## src/rtl/seq_div_8x4_if.sv

```systemverilog
// Operand/result handshake bundle for the sequential 8x4 divider.
// The master side drives operands and consumes results; the slave side is the divider.
interface seq_div_8x4_if #(
    parameter int unsigned DW = 8,
    parameter int unsigned VW = 4
);
    logic          in_valid;
    logic          in_ready;
    logic [DW-1:0] dividend;
    logic [VW-1:0] divisor;
    logic          out_valid;
    logic          out_ready;
    logic [DW-1:0] quotient;
    logic [VW-1:0] remainder;
    logic          div_by_zero;

    modport master (
        output in_valid, dividend, divisor, out_ready,
        input  in_ready, out_valid, quotient, remainder, div_by_zero
    );

    modport slave (
        input  in_valid, dividend, divisor, out_ready,
        output in_ready, out_valid, quotient, remainder, div_by_zero
    );
endinterface

```

## src/rtl/seq_div_8x4.sv

```systemverilog
// Sequential restoring divider: DW-bit dividend by VW-bit divisor, one quotient bit per clock.
// Divide-by-zero bypasses the iteration and reports all-ones quotient with the low dividend bits.
module seq_div_8x4 #(
    parameter int unsigned DW = 8,
    parameter int unsigned VW = 4
) (
    input  logic          clk,
    input  logic          rst_n,
    seq_div_8x4_if.slave  bus_io
);
    localparam int unsigned CntW = (DW > 1) ? $clog2(DW) : 1;

    typedef enum logic [1:0] {StIdle, StBusy, StDone} state_e;

    state_e          state_q, state_d;
    logic [DW-1:0]   q_q, q_d;
    logic [VW-1:0]   rem_q, rem_d;
    logic [VW-1:0]   dvs_q, dvs_d;
    logic [CntW-1:0] cnt_q, cnt_d;
    logic            dbz_q, dbz_d;
    logic            in_ready_q, in_ready_d;

    // Shifted partial remainder and trial subtraction; diff MSB is the borrow.
    logic [VW:0]     rs;
    logic [VW+1:0]   diff;
    logic            borrow;
    logic            unused_diff_msb;

    assign rs              = {rem_q, q_q[DW-1]};
    assign diff            = {1'b0, rs} - {2'b00, dvs_q};
    assign borrow          = diff[VW+1];
    // After a successful subtraction the result is below the divisor, so bit VW is always 0.
    assign unused_diff_msb = diff[VW];

    always_comb begin
        state_d = state_q;
        q_d     = q_q;
        rem_d   = rem_q;
        dvs_d   = dvs_q;
        cnt_d   = cnt_q;
        dbz_d   = dbz_q;
        unique case (state_q)
            StIdle: begin
                if (bus_io.in_valid && in_ready_q) begin
                    q_d   = bus_io.dividend;
                    dvs_d = bus_io.divisor;
                    rem_d = '0;
                    cnt_d = CntW'(DW - 1);
                    if (bus_io.divisor == '0) begin
                        state_d = StDone;
                        q_d     = '1;
                        rem_d   = bus_io.dividend[VW-1:0];
                        dbz_d   = 1'b1;
                    end else begin
                        state_d = StBusy;
                        dbz_d   = 1'b0;
                    end
                end
            end
            StBusy: begin
                q_d   = {q_q[DW-2:0], ~borrow};
                rem_d = borrow ? rs[VW-1:0] : diff[VW-1:0];
                if (cnt_q == '0) begin
                    state_d = StDone;
                end else begin
                    cnt_d = cnt_q - 1'b1;
                end
            end
            StDone: begin
                if (bus_io.out_ready) begin
                    state_d = StIdle;
                end
            end
            default: state_d = StIdle;
        endcase
        // Registered so in_ready stays low through reset and rises on the first edge after it.
        in_ready_d = (state_d == StIdle);
    end

    always_ff @(posedge clk or negedge rst_n) begin
        if (!rst_n) begin
            state_q    <= StIdle;
            q_q        <= '0;
            rem_q      <= '0;
            dvs_q      <= '0;
            cnt_q      <= '0;
            dbz_q      <= 1'b0;
            in_ready_q <= 1'b0;
        end else begin
            state_q    <= state_d;
            q_q        <= q_d;
            rem_q      <= rem_d;
            dvs_q      <= dvs_d;
            cnt_q      <= cnt_d;
            dbz_q      <= dbz_d;
            in_ready_q <= in_ready_d;
        end
    end

    assign bus_io.in_ready    = in_ready_q;
    assign bus_io.out_valid   = (state_q == StDone);
    assign bus_io.quotient    = q_q;
    assign bus_io.remainder   = rem_q;
    assign bus_io.div_by_zero = dbz_q;
endmodule

```

## src/flat_wrapper.sv

```systemverilog
// flat-port wrapper written by rule: the top's interface ports become plain ports
module seq_div_8x4_flat 
#(
    parameter int unsigned DW = 8,
    parameter int unsigned VW = 4
)
  (clk, rst_n, bus_io_in_valid, bus_io_dividend, bus_io_divisor, bus_io_out_ready, bus_io_in_ready, bus_io_out_valid, bus_io_quotient, bus_io_remainder, bus_io_div_by_zero);
  seq_div_8x4_if #(.DW(DW), .VW(VW)) bus_io_i ();
  input  logic clk;
  input  logic rst_n;
  input wire logic [$bits(bus_io_i.in_valid)-1:0] bus_io_in_valid;
  input wire logic [$bits(bus_io_i.dividend)-1:0] bus_io_dividend;
  input wire logic [$bits(bus_io_i.divisor)-1:0] bus_io_divisor;
  input wire logic [$bits(bus_io_i.out_ready)-1:0] bus_io_out_ready;
  output wire logic [$bits(bus_io_i.in_ready)-1:0] bus_io_in_ready;
  output wire logic [$bits(bus_io_i.out_valid)-1:0] bus_io_out_valid;
  output wire logic [$bits(bus_io_i.quotient)-1:0] bus_io_quotient;
  output wire logic [$bits(bus_io_i.remainder)-1:0] bus_io_remainder;
  output wire logic [$bits(bus_io_i.div_by_zero)-1:0] bus_io_div_by_zero;
  assign bus_io_i.in_valid = bus_io_in_valid;
  assign bus_io_i.dividend = bus_io_dividend;
  assign bus_io_i.divisor = bus_io_divisor;
  assign bus_io_i.out_ready = bus_io_out_ready;
  assign bus_io_in_ready = bus_io_i.in_ready;
  assign bus_io_out_valid = bus_io_i.out_valid;
  assign bus_io_quotient = bus_io_i.quotient;
  assign bus_io_remainder = bus_io_i.remainder;
  assign bus_io_div_by_zero = bus_io_i.div_by_zero;
  seq_div_8x4 #(.DW(DW), .VW(VW)) u_core (.clk(clk), .rst_n(rst_n), .bus_io(bus_io_i));
endmodule
```

## config.mk

```make
export PLATFORM = asap7
export DESIGN_NAME = seq_div_8x4_flat
export DESIGN_NICKNAME = d
export VERILOG_FILES = /design/src/rtl/seq_div_8x4_if.sv /design/src/rtl/seq_div_8x4.sv /design/src/flat_wrapper.sv
export SDC_FILE = /design/constraint.sdc
export NUM_CORES = 1
export LEC_CHECK = 0
export BUFFER_PORTS_ARGS = -buffer_cell BUFx2_ASAP7_75t_R
export CAP_MARGIN = 20
export CORE_MARGIN = 1.2
export CORE_UTILIZATION = 35
export CORNER = BC
export DETAILED_ROUTE_END_ITERATION = 16
export PLACE_DENSITY = 0.64
export SLEW_MARGIN = 20
export SYNTH_ARGS = -nofsm -noshare
export SYNTH_HDL_FRONTEND = slang
export SYNTH_SLANG_ARGS = --single-unit
```

## constraint.sdc

```tcl
# times in ps, capacitances in fF
create_clock -name clk -period 410 [get_ports clk]
set_clock_uncertainty 20 [all_clocks]
set_input_delay 61.5 -clock clk [delete_from_list [all_inputs] [get_ports clk]]
set_output_delay 61.5 -clock clk [all_outputs]
set_load 0.5 [all_outputs]
```

# Yosys cells after proc, flatten, opt, wreduce, memory -nomap -nowiden
# Cells that the tools add are included.
# word_totals
wordCells,39
in_bits,16
register_bits,23
out_inout_bits,15
# op_classes
bitwise_logic,1
n_addsub,2
eq_ne,4
muxes,16
n_reduce_logical,9
# op_table
cell,n
2-to-1 mux 8 bit,2
one-hot mux 8 bit (2 select lines),1
2-to-1 mux 4 bit,3
2-to-1 mux 2 bit,4
one-hot mux 4 bit (2 select lines),1
2-to-1 mux 3 bit,2
one-hot mux 2 bit (3 select lines),1
one-hot mux 3 bit (2 select lines),1
subtractor 5 x 4 -> 6 bit,1
zero test 2 bit,2
zero test 4 bit,1
AND reduction 2 bit,2
zero test 3 bit,1
AND reduction 3 bit,1
subtractor 3 x 1 -> 3 bit (second input constant),1
== test 2 x 1 -> 1 bit (second input constant),1
== test 2 bit (second input constant),1
inequality test 2 x 1 -> 1 bit (second input constant),1
inequality test 2 bit (second input constant),1
nonzero test 2 bit,1
logical AND 1 bit,1
2-to-1 mux 1 bit,1
inverter 1 bit,1

# Longest topological paths before layout
# Gate-level depths: netlist (run 1).
# logic_depth
depth_word,5
mapped_depth,7
depth_no_buf,7

# Least setup slack after synthesis (run 1)
# No wires, ideal clock.
# synth_path
kind,input-to-reg
startpoint,input bus_io_divisor[1]
endpoint,register u_core.q_q[7] (netlist: u_core.bus_io.quotient[7])
setup_slack_ps,215.8
setup_ps,14.8
path_buffers,0
stages,4
required_ps,375.2
t_arrival_ps,159.4
cell_sequence,OR4x1 > INVx1 > OR3x2 > OA222x2
# synth_between
elab_chain_len,4
# synth_lines
element,line_no,source
"start, declared",flat_wrapper.sv:13,input wire logic [$bits(bus_io_i.divisor)-1:0] bus_io_divisor;
zero test 4 bit,seq_div_8x4.sv:49,if (bus_io.divisor == '0) begin
2-to-1 mux 8 bit,seq_div_8x4.sv:49,
2-to-1 mux 8 bit,seq_div_8x4.sv:44,if (bus_io.in_valid && in_ready_q) begin
one-hot mux 8 bit (2 select lines),seq_div_8x4.sv:42,unique case (state_q)
"end signal, assigned",seq_div_8x4.sv:91,q_q <= q_d;
"end, declared",seq_div_8x4.sv:16,"logic [DW-1:0] q_q, q_d;"
# No other way between the ends. The select of a mux whose other input is x is not followed.
# A chain may end at the register's enable or synchronous reset.

# Final worst setup path (run 1)
# layout_path
startpoint,register u_core.state_q[0]
endpoint,register u_core.cnt_q[0]
# layout_between
elab_chain_len,3
elab_cells_between_ends,7
classes_between,eq/ne: 3; mux: 1; reduce/logical: 3
# layout_lines
element,line_no,source
"start, declared",seq_div_8x4.sv:15,"state_e state_q, state_d;"
"start signal, assigned",seq_div_8x4.sv:82,state_q <= StIdle;
"start signal, assigned",seq_div_8x4.sv:90,state_q <= state_d;
== test 2 x 1 -> 1 bit / zero test 2 bit (equally long branches),seq_div_8x4.sv:42,
inequality test 2 bit (no line) (tied with other cells),-,
AND reduction 3 bit (no line),-,
"end signal, assigned",seq_div_8x4.sv:94,cnt_q <= cnt_d;
"end, declared",seq_div_8x4.sv:19,"logic [CntW-1:0] cnt_q, cnt_d;"
# Parallel ways exist; a longest one is shown, timed or not.

==> impl_metrics.toml, run 1 <==
[outcome]
outcome = "completed"

[placement]
io_buffer_count = 30
pre_cts_slack_ps = 189
dpl.hpwl_um = 321
globalplace.congestion = 0.503
place_area_um2 = 23.8

[routing]
vias_per_cell = 6.03
drtIter0Drc = 23
drc_errors = 0
antenna_left = 0
avgRoutedWirePerCell_um = 1.68
wirelength_um = 397
num_vias = 1430
firstDrtPassIters = 2

[synthesis]
synth.most_common_cell = "DFFASRHQNx1"
synth_top_area_share = 0.449
yosys_most_used_dff = "DFFASRHQNx1"
yosysWarnings = 1
synth_common_cells = "23 x DFFASRHQNx1, 22 x INVx1, 11 x AO21x1"
synthArstFlopShare = 1.00
ys_seq_area_frac = 0.449
syn_area_per_cell_um2 = 0.149
yosys.area.top_type = "DFFASRHQNx1"
synthCells = 130
synth_cell_types = 35
ys_seq_elements = 23
synth.area.top_cells = "DFFASRHQNx1 45%, AO21x1 5.0%, INVx1 5.0%"
syn_area_um2 = 19.4

[die]
dieArea_um2 = 96.9
die_h_um = 9.85
initial_core_util = 0.360
dieWidth_um = 9.85
ios = 31
core-area_um2 = 53.9
rows = 27

[setup_path]
critical_path.startpoint_type = "register"
worstPathMaxFanout = 19
rr_startpoint = "u_core.state_q[0]"
r2r_setup_slack_ps = 183
cp.arrival_ps = 232
max_stage_delay_ps = 60
crit_chain = "INVx1 -> NAND2x2 -> NAND2x2 -> OA211x2 -> INVx1 -> OA21x2"
worst-r2r-cell-count = 6
r2r_end = "u_core.cnt_q[0]"
cp-end-kind = "register"
critical_path.slowest_cell = "DFFASRHQNx1"
criticalPathCategory = "reg2reg"
critPathRequiredTime_ps = 415

[power_and_ir_drop]
p_sw_mw = 0.232
intPower_mw = 0.328
power_mw = 0.560
powerDensity_nw_per_um2 = 23300
p_comb_frac = 0.584
vdd_drop_max_uv = 3260
clkPwrFrac = 0.070
power_frac_seq = 0.345
p_leak_nw = 10.5
swShare = 0.415

[final_layout]
final_util = 0.446
syn_to_final_growth_pct = 24.0
finalInstanceArea_um2 = 24.1
drive_gt1_frac = 0.366
antennaDiodeCount = 0
fin_nets = 201

[cts]
hold_buffers = 0
cts_root_buf = "BUFx2"
h-tree-depth = 1
path_clk_slew_ps = 31
cts.sinks = 23
cts_setup_buffers = 0
clock_latency_ps = 37
cts_resized = 0
clockBufferDepth = 2
numCtsBuffers = 3
cts_tree = "built"

[grt]
grtUsageTotal = 0.0526
grt-ovfl-total = 0
grt_max_degree = 24
grt_pass1_wl_um = 660
grt_pass1_vias = 1372

[timing]
slew_viol_final = 0
period_share = 0.553
rsz0062_at_grt = "false"
finalSetupTns_ps = 0
period_minus_slack_ps = 227
finalSetupViolations = 0
worst_slew_pin_slew_ps = 75.0
hold_viol = 0
timing.final.ws_setup_ps = 183
fmax_mhz = 4410
slew_headroom = 0.765

[worst_hold_path]
holdCritPathClass = "in2async"

[flow_run]
maxCapViolCount = 0
[power groups by stage]
| stage | registers, mW | logic (mW) | clock network (mW) |
|---|---|---|---|
| finish | 0.193 | 0.327 | 0.0393 |
| global route | 0.196 | 0.346 | 0.0424 |
| CTS | 0.193 | 0.330 | 0.0403 |
| detailed placement | 0.196 | 0.329 | 0 |
| global placement | 0.196 | 0.328 | 0 |
| floorplan | 0.189 | 0.280 | 0 |
[layer usage]
layer | track usage | wire, um | up-vias
M7 | 0 | 0 | -
M6 | 0 | 0 | 0
M5 | 0.0228 | 23 | 0
M4 | 0.0128 | 33 | 25
M3 | 0.101 | 195 | 95
M2 | 0.120 | 144 | 781
M1 | - | - | 529
[stage by stage]
step	hold WS (ps)	instances
after CTS	11.2	237
after floorplan	16.9	152
after global placement	19.8	233
after global routing	9.63	237
final	10.0	237
after detailed placement	19.0	233
[state kept, by name (all words and copies together), names as in the netlist]
signal and flops:
u_core.cnt_q 3, u_core.bus_io.remainder 4, u_core.state_q 2, u_core.bus_io.quotient 8
u_core.bus_io.div_by_zero 1, u_core.bus_io.in_ready 1, u_core.dvs_q 4
[layout make-up]
| type | count | area, um^2 |
|---|---|---|
| Clock buffer | 3 | 0.219 |
| Tap cell | 54 | 1.57 |
| Inverter | 26 | 1.22 |
| Sequential cell | 23 | 8.72 |
| Multi-Input combinational cell | 77 | 9.04 |
| Timing Repair Buffer | 30 | 2.19 |
| Tie cell | 23 | 1.01 |
| Clock inverter | 1 | 0.0875 |
| Fill cell | 303 | 29.9 |
[how the worst max path moves through the flow]
stage / startpoint / end / depth (start not counted)
3_5_place_dp: u_core.state_q[0] / u_core.cnt_q[0] / 6
5_1_grt: u_core.state_q[0] / u_core.cnt_q[0] / 6
2_1_floorplan: bus_io_divisor[1] / u_core.bus_io.quotient[7] / 4
4_1_cts: u_core.state_q[0] / u_core.cnt_q[0] / 6
6_report: u_core.state_q[0] / u_core.cnt_q[0] / 6
3_3_place_gp: u_core.state_q[0] / u_core.cnt_q[0] / 6
[critical path, delay by kind of cell (launching register included)]
family                 cells  cell delay (ps)
DFF                        1               60
and+or+nand+nor            2               57
AOI/OAI and AO/OA          2               47
buffers and inverters      2               29
[placed cells by master, fill, tap and decap left out, types with 2 or more instances in the layout]
cell | Yosys | final
TIEHIx1 | 1 | 23
NAND2x2 | 2 | 2
OA211x2 | 3 | 3
AO22x2 | 2 | 2
XOR2x2 | 3 | 3
INVx1 | 22 | 22
INVx3 | 2 | 2
DFFASRHQNx1 | 23 | 23
NOR2x1 | 2 | 2
OAI21x1 | 4 | 4
BUFx2 | 0 | 33
AND2x2 | 5 | 5
OA21x2 | 5 | 5
AND3x1 | 8 | 8
AOI21x1 | 3 | 3
OA222x2 | 4 | 4
NAND2x1 | 4 | 4
OR3x2 | 2 | 2
AO221x1 | 5 | 5
XNOR2x1 | 2 | 2
INVx2 | 2 | 2
AO21x1 | 11 | 11
[cell families after synthesis]
| family | count (synthesis) | share of synthesized area |
|---|---|---|
| AND/OR/NAND/NOR | 28 | 0.142 |
| other | 1 | 0.00225 |
| AO/OA/AOI/OAI | 43 | 0.270 |
| adder cells (fa/ha/maj) | 1 | 0.0105 |
| XOR/XNOR | 5 | 0.0428 |
| buffers and inverters | 29 | 0.0826 |
| flip-flops | 23 | 0.449 |
No activity file was read; power rests on OpenSTA's default activity.
==> inputs of run 2 (changes only) <==
- PLACE_DENSITY: 0.64 -> 0.66
- clock period: 410 -> 180 ps (I/O delays scaled with it)
==> run 2 against run 1 <==
  * Wire length increased by 7.8%
  * Sequential power up 120%
  * First-iteration DRC count increased by 30%
  * Register-to-register slack worse by 200 ps
  * Non-clock buffer count increased by 49
  * Global-route usage up 0.26 points
  * Critical path depth grew 1
  * Critical endpoint is now u_core.bus_io.remainder[3]
  * Largest power group unchanged
  * The flow now finishes with violations (negative setup slack)
  * Clock power up 120%
==> impl_metrics.toml, run 2 (same netlist as run 1, synthesis figures left out) <==
[outcome]
outcome = "finished, violations left"
violations = "negative setup slack"

[setup_path]
max_stage_delay_ps = 48
rr_startpoint = "u_core.dvs_q[1]"
worst-r2r-cell-count = 7
criticalPathCategory = "reg2reg"
cpMostUsedCell = "BUFx3"
r2r_setup_slack_ps = -12
r2r_end = "u_core.bus_io.remainder[3]"
critPathRequiredTime_ps = 183
cp.arrival_ps = 195
cp-end-kind = "register"
worstPathMaxFanout = 5
critical_path.slowest_cell = "DFFASRHQNx1"
critical_path.startpoint_type = "register"
crit_path_start = "u_core.dvs_q[1]"
crit_chain = "BUFx3 -> AOI22x1 -> AO221x2 -> BUFx3 -> NAND2x1 -> AO21x1 -> NAND3x1"

[worst_hold_path]
holdCritPathClass = "in2reg"
hp-start = "bus_io_divisor[2]"
hold_end = "u_core.dvs_q[2]"
holdPathStages = 4

[cts]
cts_root_buf = "BUFx2"
h-tree-depth = 1
path_clk_slew_ps = 29
cts_tree = "built"
numCtsBuffers = 3
clock_latency_ps = 36
clockBufferDepth = 2
cts.sinks = 23

[timing]
timing.final.ws_setup_ps = -12.2
worst_slew_pin_slew_ps = 80.1
period_minus_slack_ps = 192
fmax_mhz = 5200
rsz0062_at_grt = "true"
slew_headroom = 0.750
slew_viol_final = 0
hold_viol = 0
finalSetupTns_ps = -74.9
finalSetupViolations = 12
period_share = 1.07

[die]
initial_core_util = 0.360
rows = 27
ios = 31
dieWidth_um = 9.85
die_h_um = 9.85
core-area_um2 = 53.9
dieArea_um2 = 96.9

[flow_run]
maxCapViolCount = 0

[power_and_ir_drop]
vdd_drop_max_uv = 9070
power_frac_seq = 0.283
power_mw = 1.50
powerDensity_nw_per_um2 = 52100
p_comb_frac = 0.658
intPower_mw = 0.918
p_sw_mw = 0.580
p_leak_nw = 14.7
clkPwrFrac = 0.059
swShare = 0.387

[final_layout]
finalInstanceArea_um2 = 28.7
fill_cells = 283
drive_gt1_frac = 0.530
syn_to_final_growth_pct = 48.1
largest_register_ffs = 8
mostFrequentLayoutCell = "BUFx2"
fin_nets = 250
antennaDiodeCount = 0
final_cell_mix = "54 x BUFx2, 26 x BUFx3, 23 x DFFASRHQNx1, 23 x TIEHIx1, 18 x INVx1"

[grt]
grt_max_degree = 24
grtUsageTotal = 0.0552
grt-ovfl-total = 0
grt_pass1_vias = 1516
grt_pass1_wl_um = 698

[placement]
io_buffer_count = 30
place_area_um2 = 25.9
dpl.hpwl_um = 328
globalplace.congestion = 0.530

[routing]
antenna_left = 0
drtIter0Drc = 30
vias_per_cell = 5.62
num_vias = 1606
drc_errors = 0
avgRoutedWirePerCell_um = 1.50
wirelength_um = 428
firstDrtPassIters = 4
## run 2: changes by cell type in the layout (fill, tap and decap cells not counted), moves of 2 or more
cell and delta:
AND2x2 -4, AND2x4 +4, BUFx2 +21, BUFx3 +26
BUFx6f +3, INVx1 -4, INVx2 +4, NAND2x1 -2
NAND2x2 +2
## run 2: worst max-delay path, delay by kind of cell (launching register included)
kind                   cells  cell delay (ps)
and+or+nand+nor            2               15
DFF                        1               48
buffers and inverters      2               35
AOI/OAI and AO/OA          3               59
## run 2: power groups by stage
stage               clock network, mW  logic, mW  registers (mW)
floorplan                           0      0.639           0.431
global placement                    0      0.914           0.426
detailed placement                  0      0.915           0.428
CTS                            0.0890      0.968           0.423
global route                   0.0948       1.04           0.430
finish                         0.0879      0.986           0.424
## run 2: final cells by class
cell class / count / area [um^2] / share of cell area
clock buffers: 4 / 0.292 / 0.0101
inverters: 26 / 1.28 / 0.0446
multi-input cells: 77 / 9.51 / 0.331
flip-flops and latches: 23 / 8.72 / 0.303
well taps: 54 / 1.57 / 0.0548
tie cells: 23 / 1.01 / 0.0350
repair buffers: 79 / 6.36 / 0.221
## run 2: how the worst max path moves through the flow
stage | endpoint | slack (ps) | cells after the start
after floorplan | u_core.bus_io.remainder[0] | -11 | 6
after global placement | u_core.bus_io.remainder[2] | -10 | 7
after detailed placement | u_core.bus_io.remainder[2] | -12 | 7
after CTS | u_core.bus_io.remainder[2] | -11 | 7
after global routing | u_core.bus_io.remainder[3] | -17 | 6
final | u_core.bus_io.remainder[3] | -12 | 7
## run 2: repair_timing
| action | CTS | global route |
|---|---|---|
| setup endpoints to repair | 15 | 20 |
| resized for setup | 8 | 7 |
| hold endpoints to repair | 38 | 4 |
| setup buffers | 2 | 2 |
| hold buffers | 21 | 1 |
| pin swaps | 13 | 5 |
## run 2: stage by stage
step | setup WS [ps] | util | hold slack (ps) | cells
final | -12.2 | 0.533 | 3.17 | 286
after detailed placement | -11.7 | 0.480 | 18.1 | 256
after global placement | -10.3 | 0.480 | 18.4 | 256
after global routing | -17.3 | 0.533 | 1.08 | 286
after floorplan | -11.4 | - | -9.90 | 152
after CTS | -11.2 | 0.523 | 0.654 | 283
## run 2: per-layer routing
metal,wire length (um),GRT usage,vias up
M4,32,0.0137,21
M1,-,-,627
M5,19,0.0211,0
M7,0,0,-
M6,0,0,0
M2,172,0.123,853
M3,203,0.111,105
